**config.mk**
```make
export PLATFORM = ihp-sg13g2
export DESIGN_NAME = exp_feeder
export DESIGN_NICKNAME = d
export VERILOG_FILES = /design/src/rtl/exp_feeder.sv
export SDC_FILE = /design/constraint.sdc
export NUM_CORES = 1
export LEC_CHECK = 0
export ABC_AREA = 1
export BUFFER_PORTS_ARGS = -buffer_cell sg13g2_buf_1
export CAP_MARGIN = 0
export CORE_MARGIN = 22
export CORE_UTILIZATION = 40
export DETAILED_ROUTE_END_ITERATION = 16
export SLEW_MARGIN = 20
export SYNTH_ARGS = -nofsm -noshare
export SYNTH_HDL_FRONTEND = slang
export SYNTH_SLANG_ARGS = --single-unit
```
**constraint.sdc**
```tcl
create_clock -name clk -period 0.9 [get_ports clk]
set_input_delay 0.18 -clock clk [delete_from_list [all_inputs] [get_ports clk]]
set_output_delay 0.18 -clock clk [all_outputs]
set_load 0.03 [all_outputs]
```
**src/rtl/exp_feeder.sv**
```systemverilog
// Sample FIFO feeding a multi-cycle exponential core one argument at a time,
// holding each result until downstream takes it. Optional watchdog: EXP_FEEDER_TIMEOUT_EN.
module exp_feeder #(
  parameter int DEPTH   = 4,
  parameter int TIMEOUT = 64
) (
  input  logic        clk,
  input  logic        rst,
  input  logic        in_valid,
  output logic        in_ready,
  input  logic [15:0] in_x,
  output logic        core_start,
  output logic [15:0] core_x,
  input  logic        core_done,
  input  logic [1:0]  core_intpart,
  input  logic [15:0] core_fracpart,
  output logic        out_valid,
  input  logic        out_ready,
  output logic [1:0]  out_intpart,
  output logic [15:0] out_fracpart,
  output logic        out_err,
  output logic        busy,
  output logic [1:0]  dbg_state
);
  // Handshakes: a transfer happens on a rising edge where valid && ready are both
  // high; valid never waits on ready, and held data stays stable until the transfer.

  localparam int AW = $clog2(DEPTH);
  localparam int CW = $clog2(DEPTH + 1);

  typedef enum logic [1:0] {
    S_IDLE   = 2'd0,
    S_LAUNCH = 2'd1,
    S_WAIT   = 2'd2,
    S_HOLD   = 2'd3
  } state_t;

  if (DEPTH < 2 || (DEPTH & (DEPTH - 1)) != 0 || TIMEOUT < 1) begin : g_param_check
    $error("exp_feeder: DEPTH must be a power of 2 >= 2 and TIMEOUT >= 1");
  end

  state_t        state_q, state_d;
  logic [15:0]   mem_q [DEPTH];
  logic [AW-1:0] wr_ptr_q, wr_ptr_d;
  logic [AW-1:0] rd_ptr_q, rd_ptr_d;
  logic [CW-1:0] count_q, count_d;
  logic          core_start_q, core_start_d;
  logic [15:0]   core_x_q, core_x_d;
  logic          out_valid_q, out_valid_d;
  logic [1:0]    int_q, int_d;
  logic [15:0]   frac_q, frac_d;
  logic          busy_q, busy_d;
  logic          push, pop;

`ifdef EXP_FEEDER_TIMEOUT_EN
  localparam int WW = $clog2(TIMEOUT + 1);
  logic [WW-1:0] wd_q, wd_d;
  logic          err_q, err_d;
`endif

  assign in_ready = (count_q != CW'(DEPTH));
  assign push     = in_valid && in_ready;
  // The FIFO head is consumed only when the FSM launches it from IDLE.
  assign pop      = (state_q == S_IDLE) && (count_q != '0);

  always_comb begin
    wr_ptr_d = push ? wr_ptr_q + 1'b1 : wr_ptr_q;
    rd_ptr_d = pop  ? rd_ptr_q + 1'b1 : rd_ptr_q;
    case ({push, pop})
      2'b10:   count_d = count_q + 1'b1;
      2'b01:   count_d = count_q - 1'b1;
      default: count_d = count_q;
    endcase
  end

  always_comb begin
    state_d      = state_q;
    core_start_d = 1'b0;
    core_x_d     = core_x_q;
    out_valid_d  = out_valid_q;
    int_d        = int_q;
    frac_d       = frac_q;
`ifdef EXP_FEEDER_TIMEOUT_EN
    wd_d         = wd_q;
    err_d        = err_q;
`endif
    case (state_q)
      S_IDLE: begin
        if (count_q != '0) begin
          state_d      = S_LAUNCH;
          core_x_d     = mem_q[rd_ptr_q];
          core_start_d = 1'b1;
        end
      end
      S_LAUNCH: begin
        state_d = S_WAIT;
`ifdef EXP_FEEDER_TIMEOUT_EN
        wd_d    = '0;
`endif
      end
      S_WAIT: begin
        if (core_done) begin
          state_d     = S_HOLD;
          out_valid_d = 1'b1;
          int_d       = core_intpart;
          frac_d      = core_fracpart;
`ifdef EXP_FEEDER_TIMEOUT_EN
          err_d       = 1'b0;
        end else if (wd_q == WW'(TIMEOUT)) begin
          state_d     = S_HOLD;
          out_valid_d = 1'b1;
          int_d       = '0;
          frac_d      = '0;
          err_d       = 1'b1;
        end else begin
          wd_d        = wd_q + 1'b1;
`endif
        end
      end
      S_HOLD: begin
        if (out_ready) begin
          state_d     = S_IDLE;
          out_valid_d = 1'b0;
        end
      end
      default: state_d = S_IDLE;
    endcase
    busy_d = (state_d != S_IDLE) || (count_d != '0);
  end

  always_ff @(posedge clk or negedge rst) begin
    if (!rst) begin
      state_q      <= S_IDLE;
      wr_ptr_q     <= '0;
      rd_ptr_q     <= '0;
      count_q      <= '0;
      core_start_q <= 1'b0;
      core_x_q     <= '0;
      out_valid_q  <= 1'b0;
      int_q        <= '0;
      frac_q       <= '0;
      busy_q       <= 1'b0;
`ifdef EXP_FEEDER_TIMEOUT_EN
      wd_q         <= '0;
      err_q        <= 1'b0;
`endif
    end else begin
      state_q      <= state_d;
      wr_ptr_q     <= wr_ptr_d;
      rd_ptr_q     <= rd_ptr_d;
      count_q      <= count_d;
      core_start_q <= core_start_d;
      core_x_q     <= core_x_d;
      out_valid_q  <= out_valid_d;
      int_q        <= int_d;
      frac_q       <= frac_d;
      busy_q       <= busy_d;
`ifdef EXP_FEEDER_TIMEOUT_EN
      wd_q         <= wd_d;
      err_q        <= err_d;
`endif
    end
  end

  // Storage needs no reset: occupancy alone says which entries are live.
  always_ff @(posedge clk) begin
    if (push) mem_q[wr_ptr_q] <= in_x;
  end

  assign core_start   = core_start_q;
  assign core_x       = core_x_q;
  assign out_valid    = out_valid_q;
  assign out_intpart  = int_q;
  assign out_fracpart = frac_q;
  assign busy         = busy_q;
  assign dbg_state    = state_q;
`ifdef EXP_FEEDER_TIMEOUT_EN
  assign out_err      = err_q;
`else
  assign out_err      = 1'b0;
`endif

endmodule

```
Word-level counts from Yosys, hierarchy flattened
Memories as Yosys holds them, arrays and structs flattened. A register that Yosys moved wholly into a read port is not among the register bits.
Index checks and enable logic that the tools add are counted.
W data, S select, Z words.
{ "totals": {"reg_bits": 30, "latch_bits": 0, "mem_bits_rw": 64, "rom_bits": 0, "inputBits": 39, "out_inout_bits": 41, "word_cells": 46, "memories": 1} }
{ "op_classes": {"add_sub_neg": 4, "multipliers": 0, "div": 0, "order_cmp": 0, "eq_ne": 8, "n_shift": 0, "n_mux": 12, "bitwise": 0, "n_reduce_logical": 12} }
{ "memory_table": {"columns": ["memory", "words", "width", "read_ports", "rd_ports_with_merged_regs", "wr", "line", "source"], "rows": [
  ["mem_q", 4, 16, 1, 1, 1, "43", "logic [15:0] mem_q [DEPTH];"]
]} }
{ "ops": {"columns": ["op", "count"], "rows": [
  ["$pmux W2 S4", 1],
  ["$eq A2 B2 Y1 const B", 3],
  ["$mux W1", 6],
  ["$mux W2", 3],
  ["$pmux W3 S2", 1],
  ["$reduce_bool A3 Y1", 2],
  ["$add A2 B1 Y2 const B", 2],
  ["$eq A2 B1 Y1 const B", 2],
  ["$ne A2 B2 Y1 const B", 2],
  ["$reduce_and A2 Y1", 2],
  ["$reduce_bool A2 Y1", 2],
  ["$add A3 B1 Y3 const B", 1],
  ["$ne A3 B3 Y1 const B", 1],
  ["$reduce_and A3 Y1", 1],
  ["$sub A3 B1 Y3 const B", 1],
  ["$logic_and A1 B1 Y1", 2],
  ["$logic_not A2 Y1", 1],
  ["$pmux W1 S2", 1],
  ["$logic_not A1 Y1", 1],
  ["$logic_or A1 B1 Y1", 1]
]} }

Longest topological paths before layout
Gate-level depths: netlist of run 1.
{ "depth": {"word_depth": 6, "ltp_mapped": 10, "mapped_depth_nobuf": 9} }

Worst setup path before layout of run 1
No wires, ideal clock.
{ "synth_path": {"kind": "register to register", "start": "register state_q[0], in the netlist dbg_state[0]", "end": "register core_x_q[0], in the netlist core_x[0] (read register of mem_q)", "setup_time_ns": 0.122, "arrival_time_ns": 0.863, "required_ns": 0.778, "setup_slack_ns": -0.085, "path_stages_with_launch": 7, "path_buffers": 2, "synth_period_minus_slack_ns": 0.985, "path_cell_list": "dfrbpq_1 > nor2_2 > inv_2 > a21oi_2 > buf_8 > buf_4 > mux2_1"} }
{ "synth_between": {"elab_chain_len": 2} }
{ "synth_rtl": {"columns": ["item", "line", "source"], "rows": [
  ["start: declaration", "42", "state_t state_q, state_d;"],
  ["start signal: assignment", "148", "state_q <= state_d;"],
  ["$logic_not A2 Y1", "87", "case (state_q)"],
  ["$reduce_and A2 Y1 (no line)", null, null],
  ["end: declaration", "48", "logic [15:0] core_x_q, core_x_d;"]
]} }
No other way between the ends.
A chain may end at the register's enable or synchronous reset.

Worst setup path in the final report of run 1
{ "layout_path": {"start": "register count_q[1]", "end": "memory mem_q[3][7]"} }
{ "layout_between": {"elab_chain_len": 4} }
{ "layout_rtl": {"columns": ["item", "line", "source"], "rows": [
  ["start: declaration", "46", "logic [CW-1:0] count_q, count_d;"],
  ["start signal: assignment", "151", "count_q <= count_d;"],
  ["$ne A3 B3 Y1", "61", "assign in_ready = (count_q != CW'(DEPTH));"],
  ["$logic_and A1 B1 Y1", "62", "assign push = in_valid && in_ready;"],
  ["$mux W1", "167", "if (push) mem_q[wr_ptr_q] <= in_x;"],
  ["$mux W1 (not written as such)", "167", null],
  ["end: declaration", "43", null]
]} }
No other way between the ends.

==> results of run 1 <==
[stage by stage]
step	total power [mW]	setup WS, ps	hold WS [ps]	std cells	cell area (um^2)
2_1_floorplan	14.8	-22.0	267	539	9460
3_3_place_gp	16.6	-64.2	277	667	10500
3_5_place_dp	16.8	-121	280	667	10500
4_1_cts	21.5	-110	55.7	707	11500
5_1_grt	23.1	-212	35.7	714	12000
6_report	22.0	-119	71.3	714	12000
[cell families (layout without fill, tap and decap cells)]
family / count (synthesis) / count (layout) / synth area share, %
AND/OR/NAND/NOR: 118 / 118 / 10.8
flip-flops: 110 / 110 / 59.9
multiplexers: 34 / 34 / 6.86
AO/OA/AOI/OAI: 133 / 133 / 13.5
XOR/XNOR: 3 / 3 / 0.484
buffers and inverters: 76 / 251 / 8.27
other: 2 / 65 / 0.161
[registers in the layout, indices dropped and copies added (netlist names)]
signal,cells
busy,1
core_start,1
core_x,16
count_q,3
dbg_state,2
mem_q,64
out_fracpart,16
out_intpart,2
out_valid,1
rd_ptr_q,2
wr_ptr_q,2
[worst paths after layout]
kind | slack (ps) | endpoint | cells after the start | from
hold / removal | 70 | out_fracpart[2]$_DFFE_PN0P_ | 2 | core_fracpart[2]
setup reg to reg | -120 | mem_q[3][7]$_DFFE_PP_ | 6 | count_q[1]$_DFF_PN0_
hold reg to reg | 290 | mem_q[0][6]$_DFFE_PP_ | 2 | mem_q[0][6]$_DFFE_PP_
max in group asynchronous | 450 | out_fracpart[6]$_DFFE_PN0P_ | 3 | rst
setup / recovery | -120 | mem_q[3][7]$_DFFE_PP_ | 6 | count_q[1]$_DFF_PN0_
min in group asynchronous | 170 | count_q[2]$_DFF_PN0_ | 2 | rst
[final cells by class]
class	count	area, um^2	share of cell area, %
Tie cell	65	472	3.93
Clock inverter	2	10.9	0.0908
Sequential cell	110	5390	45.0
Inverter	45	252	2.10
Clock buffer	30	844	7.03
Timing Repair Buffer	174	2140	17.8
Multi-Input combinational cell	288	2880	24.0
[timing repair]
action                     4_1_cts  5_1_grt
setup endpoints to repair      102      106
resized for setup               27       42
cloned                           0        0
setup buffers                    8       10
hold buffers                     0        0
hold endpoints to repair         0        0
pin swaps                        6       14
[worst register-to-register path: stages (launching register included)]
cell and delay [ps]:
dfrbpq_1 190, nor2_2 50, a21oi_2 130, nand3_1 190, buf_8 150, buf_2 90
o21ai_1 80
[layout by cell type, fill, tap and decap left out, drive strengths merged]
| cell | synthesis | routed |
|---|---|---|
| and3 | 1 | 1 |
| nor3 | 1 | 1 |
| mux2 | 34 | 34 |
| nor2 | 22 | 22 |
| tiehi | 1 | 64 |
| buf | 31 | 204 |
| o21ai | 114 | 114 |
| nand2 | 81 | 81 |
| dfrbpq | 110 | 110 |
| nand2b | 1 | 1 |
| tielo | 1 | 1 |
| nor2b | 1 | 1 |
| a21oi | 19 | 19 |
| nand3 | 10 | 10 |
| nand4 | 1 | 1 |
| inv | 45 | 47 |
| xnor2 | 3 | 3 |
[layer usage]
layer	wire length [um]	share of wire (%)	track usage, %
Metal5	0	0	0
Metal4	114	0.69	0
Metal3	7910	48	10.2
Metal2	8380	51	13.7
[power by group through the flow]
stage,combinational [mW],clock (mW),sequential (mW)
2_1_floorplan,3.55,0,11.2
3_3_place_gp,6.07,0,10.6
3_5_place_dp,6.22,0,10.6
4_1_cts,6.58,4.31,10.6
5_1_grt,7.82,4.49,10.8
6_report,7.15,4.23,10.6
==> reports/metrics.yaml, run 1 <==
status: "finished, violations left"
violations: "fanout limit, setup timing"
die_w_um: 194
leakagePower_nw: 727
tns_ps: -5630
drive_above_1_share_pct: 16.0
gp_congestion: 0.505
power_density_mw_per_mm2: 1830
syn_area_mm2: 0.00899
gr-usage-all-layers_pct: 5.88
fin_crit_sh_pct: 113
pwr-share-comb_pct: 32.5
drv_cap: 0
min_period_ps: 1020
ys_ff_latch: 110
core_area_mm2: 0.0221
final_antenna_net_count: 0
drtPass1Iterations: 4
num_tap_cells: 0
vias: 3773
grt_pass1_wl_um: 25200
start_util_pct: 40.7
port_buffers: 78
clockBufferDepth: 2
synth_common_cells: "114 x o21ai_1, 110 x dfrbpq_1, 65 x nand2_1"
row_count: 39
slowest_stage: "dfrbpq_1"
die_h_um: 194
skew_ps: 8.40
fill_cells: 1175
cp_data_arrival_time_ps: 1180
die-area_mm2: 0.0376
dp_hpwl_um: 12500
vias_per_cell: 5.28
p_sw_mw: 5.90
crit_family: "simple AND/OR/NAND/NOR gates"
startpoint_type: "flip-flop"
worst_slack_ps: -119
grt_start_max_net_pins: 17
p_clk_share_pct: 19.3
cellInternalPower_mw: 16.1
grt_setup_unrepaired: "true"
synth_cell_types: 23
grt_pass1_vias: 4042
cpPeakStageDelay_ps: 190
max-vdd-ir-drop_mv: 18.3
netlist_top_cells_area: "dfrbpq_1 60%, o21ai_1 12%, mux2_1 6.9%"
clock.fmax_ghz: 0.981
drc_errors: 0
finalSetupViolations: 85
cts_tree: "done"
synth_warnings: 1
worstSetupEndpointType: "flip-flop"
netSwitchingFraction_pct: 26.9
synth_top_area_cell: "dfrbpq_1"
hold_path_class: "in -> reg"
ios: 80
syn_to_final_growth_pct: 33.4
worstMarginPinSlew_ps: 210
relSlewSlack_pct: 91.6
synth_area_per_cell_um2: 18.9
final_net_count: 740
drtIter0Drc: 159
crit_chain: "nor2_2, a21oi_2, nand3_1, buf_8, buf_2, o21ai_1"
clock-sinks: 110
pwr-share-seq_pct: 48.2
post-route-util_pct: 54.3
drv_fanout: 1
avgRoutedWirePerCell_um: 23.0
clkSlewWorstSetupHoldPaths_ps: 30
antennaDiodeCount: 0
crit_buf_inv: 2
synthFlopType: "dfrbpq_1"
slew_violations: 0
critPathKind: "reg -> reg"
h-tree-depth: 4
hold_viol: 0
synthCells: 476
cts_root_buf: "buf_8"
overflow: 0
yosysMostFrequentCell: "o21ai_1"
synth_top_area_share_pct: 59.9
cts_buffers: 17
antenna_found_initial: 0
synth_seq_area_share_pct: 59.9
clock_latency_ps: 300
routed_wl_um: 16400
required_ps: 1070
crit_fanout: 7
Power figures use the tool's default switching activity.
==> run 2, diff against run 1 <==
==> constraint.sdc (replaced) <==
create_clock -name clk -period 1.2 [get_ports clk]
set_input_delay 0.24 -clock clk [delete_from_list [all_inputs] [get_ports clk]]
set_output_delay 0.24 -clock clk [all_outputs]
set_load 0.1 [all_outputs]
==> run 2 against run 1 <==
  * The flow finishes with violations (fanout limit)
  * Sequential share of layout area is 4.4 points higher
  * Routed wire length fell by 2.3%
  * Die area unchanged
  * First-iteration DRC count grew 21%
  * Flip-flop and latch count is the same
  * Global-route usage about the same
  * Register-to-register slack improved by 250 ps
  * Combinational power shrank 18%
  * Critical path type is now reg -> out
==> reports/metrics.yaml, run 2 (same netlist as run 1, synthesis figures left out) <==
whs_path_depth: 2
fin_crit_sh_pct: 90.9
max-vdd-ir-drop_mv: 21.7
wl_metal3_um: 7780
drtIter0Drc: 192
skew_ps: 9.18
startpoint_type: "flip-flop"
wl_metal4_um: 249
leakagePower_nw: 765
clock-sinks: 110
grt_start_max_net_pins: 17
cts_tree: "done"
top_register: "mem_q"
post-route-util_pct: 49.4
routed_wl_um: 16000
fin_area_mm2: 0.0109
vias_per_cell: 5.47
ios: 80
cts_buffers: 17
cp_data_arrival_time_ps: 850
violations: "fanout limit"
die_w_um: 194
clkSlewWorstSetupHoldPaths_ps: 30
drive_above_1_share_pct: 14.7
critPathKind: "reg -> out"
avgRoutedWirePerCell_um: 24.2
row_count: 39
antennaDiodeCount: 0
clock_latency_ps: 300
worstSetupEndpointType: "primary output"
num_tap_cells: 0
clock.fmax_ghz: 0.917
finalPower_mw: 16.8
mostFrequentLayoutCells: "114 x o21ai_1, 110 x dfrbpq_1, 80 x buf_1, 65 x nand2_1, 64 x tiehi"
die_h_um: 194
rrSetupSlack_ps: 130
antenna_found_initial: 0
gp_congestion: 0.500
worstMarginPinSlew_ps: 431
drv_fanout: 1
start_util_pct: 40.7
worst_slack_ps: 109
grt_pass1_vias: 3853
syn_to_final_growth_pct: 21.4
drc_errors: 0
hold_end: "out_fracpart[15]$_DFFE_PN0P_"
die-area_mm2: 0.0376
tns_ps: 0
relSlewSlack_pct: 82.8
gr-usage-all-layers_pct: 5.91
r2r_start: "count_q[0]$_DFF_PN0_"
drv_cap: 0
min_period_ps: 1090
finalSetupViolations: 0
clockBufferDepth: 2
final_antenna_net_count: 0
status: "finished, violations left"
core_area_mm2: 0.0221
grt_pass1_wl_um: 24900
ff2ff_path_depth: 6
drtPass1Iterations: 4
crit_fanout: 4
power_density_mw_per_mm2: 1540
port_buffers: 78
dp_hpwl_um: 12600
largest_register_ff_count: 64
final_net_count: 701
placed_cell_area_mm2: 0.0101
hp-start: "core_fracpart[15]"
slew_violations: 0
h-tree-depth: 4
final_common_cell: "o21ai_1"
cts_root_buf: "buf_8"
wirelength_metal2_um: 8000
overflow: 0
r2r_end: "mem_q[1][14]$_DFFE_PP_"
ctsHoldBuffers: 0
required_ps: 960
pre_cts_ws_ps: 24.0
vias: 3623
hold_viol: 0
grt_setup_unrepaired: "false"
hold_path_class: "in -> reg"
-- run 2: critical path: stages (launching register included) --
cell,delay (ps)
dfrbpq_1,200
nor2_2,110
nand2_2,80
buf_4,150
-- run 2: report_power, final --
part	internal, mW	switching [mW]
registers	7.35	0.603
clock network	2.00	1.01
logic	1.79	4.10
-- run 2: through the flow --
stage | hold WS, ps | instances
global route | 112 | 662
detailed placement | 281 | 637
floorplan | 267 | 539
global placement | 279 | 637
CTS | 114 | 656
finish | 135 | 662
-- run 2: layer usage --
metal   share of wire [%]  GRT usage, %  vias to the layer above
Metal1                  -             -                     1961
Metal2                 50          13.9                     1616
Metal3                 49          10.2                       46
Metal4                1.6             0                        0
Metal5                  0             0                        -
-- run 2: area by class of cell --
type	count	area (um^2)
clock buffer	17	749
timing repair buffer	135	1200
inverter	45	249
clock inverter	2	10.9
multi-input combinational	288	2840
tie	65	472
sequential	110	5390
fill	1248	11200
-- run 2: what timing repair did --
item	CTS	global route
pin swaps	0	4
setup buffers	0	6
endpoints found under the setup margin	1	40
resized for setup	1	1
-- run 2: how the worst max path moves through the flow --
stage / from / endpoint / slack, ps / cells past startpoint
floorplan: dbg_state[1]$_DFF_PN0_ / core_x[0]$_DFFE_PN0P_ / 4 / 6
global placement: in_valid / mem_q[2][10]$_DFFE_PP_ / 90 / 6
detailed placement: in_valid / mem_q[2][13]$_DFFE_PP_ / 20 / 6
CTS: count_q[0]$_DFF_PN0_ / in_ready / 20 / 3
global route: count_q[0]$_DFF_PN0_ / mem_q[1][14]$_DFFE_PP_ / 10 / 6
finish: count_q[0]$_DFF_PN0_ / in_ready / 110 / 3
==> run 3, diff against run 2 <==
CTS_BUF_LIST = sg13g2_buf_16   (was unset)
==> run 3 against run 2 <==
  * The run still ends with fanout limit unresolved
  * Sequential share of layout area fell by 0.074 points
  * Clock-buffer cell count did not move
  * Design area rose by 0.15%
  * Final cell count did not move
  * Hold slack improved by 83 ps
  * Clock power rose by 1%
  * Via count fell by 0.11%
  * Critical path depth rose by 6
  * Largest power group unchanged
  * Critical endpoint is now busy$_DFF_PN0_
==> reports/metrics.yaml, run 3 (same netlist as run 1, synthesis figures left out) <==
status: "finished, violations left"
violations: "fanout limit"
power_density_mw_per_mm2: 1550
largest_register_ff_count: 64
ff2ff_path_depth: 9
routed_wl_um: 16000
drive_above_1_share_pct: 14.7
top_register: "mem_q"
slew_violations: 0
cts_root_buf: "buf_16"
wl_metal3_um: 7790
crit_chain: "nor2_2, buf_1, nand2_1, nand2_2, nand3_1, nand2_1, nand2_2, nor2_2, nand2_1"
grt_pass1_vias: 3853
dp_hpwl_um: 12600
gr-usage-all-layers_pct: 5.90
worstSetupEndpointType: "flip-flop"
grt_start_max_net_pins: 17
whs_path_depth: 2
clockBufferDepth: 2
h-tree-depth: 4
p_sw_mw: 5.71
tns_ps: 0
clock.fmax_ghz: 0.934
hold_end: "out_fracpart[15]$_DFFE_PN0P_"
die_w_um: 194
drtPass1Iterations: 4
cellInternalPower_mw: 11.2
startpoint_type: "flip-flop"
drv_fanout: 1
max-vdd-ir-drop_mv: 21.6
clock-sinks: 110
drv_cap: 0
post-route-util_pct: 49.5
min_period_ps: 1070
cpPeakStageDelay_ps: 200
vias: 3619
crit_fanout: 6
critPathKind: "reg -> reg"
r2r_start: "count_q[0]$_DFF_PN0_"
r2r_end: "busy$_DFF_PN0_"
drtIter0Drc: 153
crit_buf_inv: 1
core_area_mm2: 0.0221
die_h_um: 194
leakagePower_nw: 765
crit_top_cell: "nand2_1"
crit_family: "simple AND/OR/NAND/NOR gates"
hold_viol: 0
grt_pass1_wl_um: 24900
hold_path_class: "in -> reg"
start_util_pct: 40.7
ctsHoldBuffers: 0
finalSetupViolations: 0
skew_ps: 9.45
wirelength_metal2_um: 8030
avgRoutedWirePerCell_um: 24.2
relSlewSlack_pct: 82.9
wl_metal4_um: 206
antenna_found_initial: 0
required_ps: 1300
cp_data_arrival_time_ps: 1170
final_common_cell: "o21ai_1"
antennaDiodeCount: 0
netSwitchingFraction_pct: 33.8
vias_per_cell: 5.47
syn_to_final_growth_pct: 21.5
ios: 80
final_net_count: 701
worstMarginPinSlew_ps: 429
overflow: 0
drc_errors: 0
port_buffers: 78
pwr-share-comb_pct: 34.8
cts_buffers: 17
fin_crit_sh_pct: 89.2
hp-start: "core_fracpart[15]"
pwr-share-seq_pct: 47.1
mostFrequentLayoutCells: "114 x o21ai_1, 110 x dfrbpq_1, 80 x buf_1, 65 x nand2_1, 64 x tiehi"
gp_congestion: 0.500
row_count: 39
rrSetupSlack_ps: 130
clkSlewWorstSetupHoldPaths_ps: 30
p_clk_share_pct: 18.1
die-area_mm2: 0.0376
slowest_stage: "dfrbpq_1"
num_tap_cells: 0
final_antenna_net_count: 0
cts_tree: "done"
hold_slack_ps: 218
grt_setup_unrepaired: "false"
clock_latency_ps: 220
[run 3: changes by cell type in the layout (fill, tap and decap cells not counted)]
| cell | before | now |
|---|---|---|
| buf_16 | 16 | 17 |
| buf_4 | 6 | 5 |
| buf_8 | 7 | 6 |
| buf_2 | 43 | 44 |
[run 3: worst register-to-register path: stages, from the launching register on]
cell and delay [ps]:
dfrbpq_1 200, nor2_2 110, buf_1 130, nand2_1 80, nand2_2 90, nand3_1 90, nand2_1 60, nand2_2 80
nor2_2 70, nand2_1 40
[run 3: power groups by stage]
stage	registers [mW]	logic, mW	clock network, mW
after floorplan	9.95	2.68	0
after global placement	7.96	5.74	0
after detailed placement	8.01	5.86	0
after CTS	7.98	5.88	3.12
after global routing	8.11	6.36	3.24
final	7.96	5.88	3.05
[run 3: metrics by stage]
step                      cell area, um^2  cells  setup WS, ps  total power [mW]
after global routing                10900    662          10.0              17.7
final                               10900    662           130              16.9
after CTS                           10900    656          32.2              17.0
after detailed placement            10100    637          24.0              13.9
after floorplan                      9450    539          3.62              12.6
after global placement              10100    637          86.0              13.7
[run 3: worst max-delay path by stage]
stage,slack [ps],to,cells past startpoint,startpoint
after floorplan,4,core_x[0]$_DFFE_PN0P_,6,dbg_state[1]$_DFF_PN0_
after global placement,90,mem_q[2][10]$_DFFE_PP_,6,in_valid
after detailed placement,20,mem_q[2][13]$_DFFE_PP_,6,in_valid
after CTS,30,mem_q[2][13]$_DFFE_PP_,5,count_q[0]$_DFF_PN0_
after global routing,10,mem_q[1][14]$_DFFE_PP_,6,count_q[0]$_DFF_PN0_
final,130,busy$_DFF_PN0_,9,count_q[0]$_DFF_PN0_
[run 3: area by class of cell]
| type | count | area, um^2 |
|---|---|---|
| Fill cell | 1246 | 11100 |
| Sequential cell | 110 | 5390 |
| Multi-Input combinational cell | 288 | 2840 |
| Timing Repair Buffer | 135 | 1190 |
| Clock buffer | 17 | 771 |
| Tie cell | 65 | 472 |
| Inverter | 45 | 249 |
| Clock inverter | 2 | 10.9 |
[run 3: what timing repair did]
| item | CTS | global route |
|---|---|---|
| setup buffers | 0 | 6 |
| setup endpoints to repair | 0 | 40 |
| resized for setup | 0 | 1 |
[run 3: routing by layer]
layer   vias up  share of wire [%]  global-route usage (%)
Metal4        0                1.3                       0
Metal3       43                 49                    10.1
Metal1     1959                  -                       -
Metal2     1617                 50                    13.9
Metal5        -                  0                       0
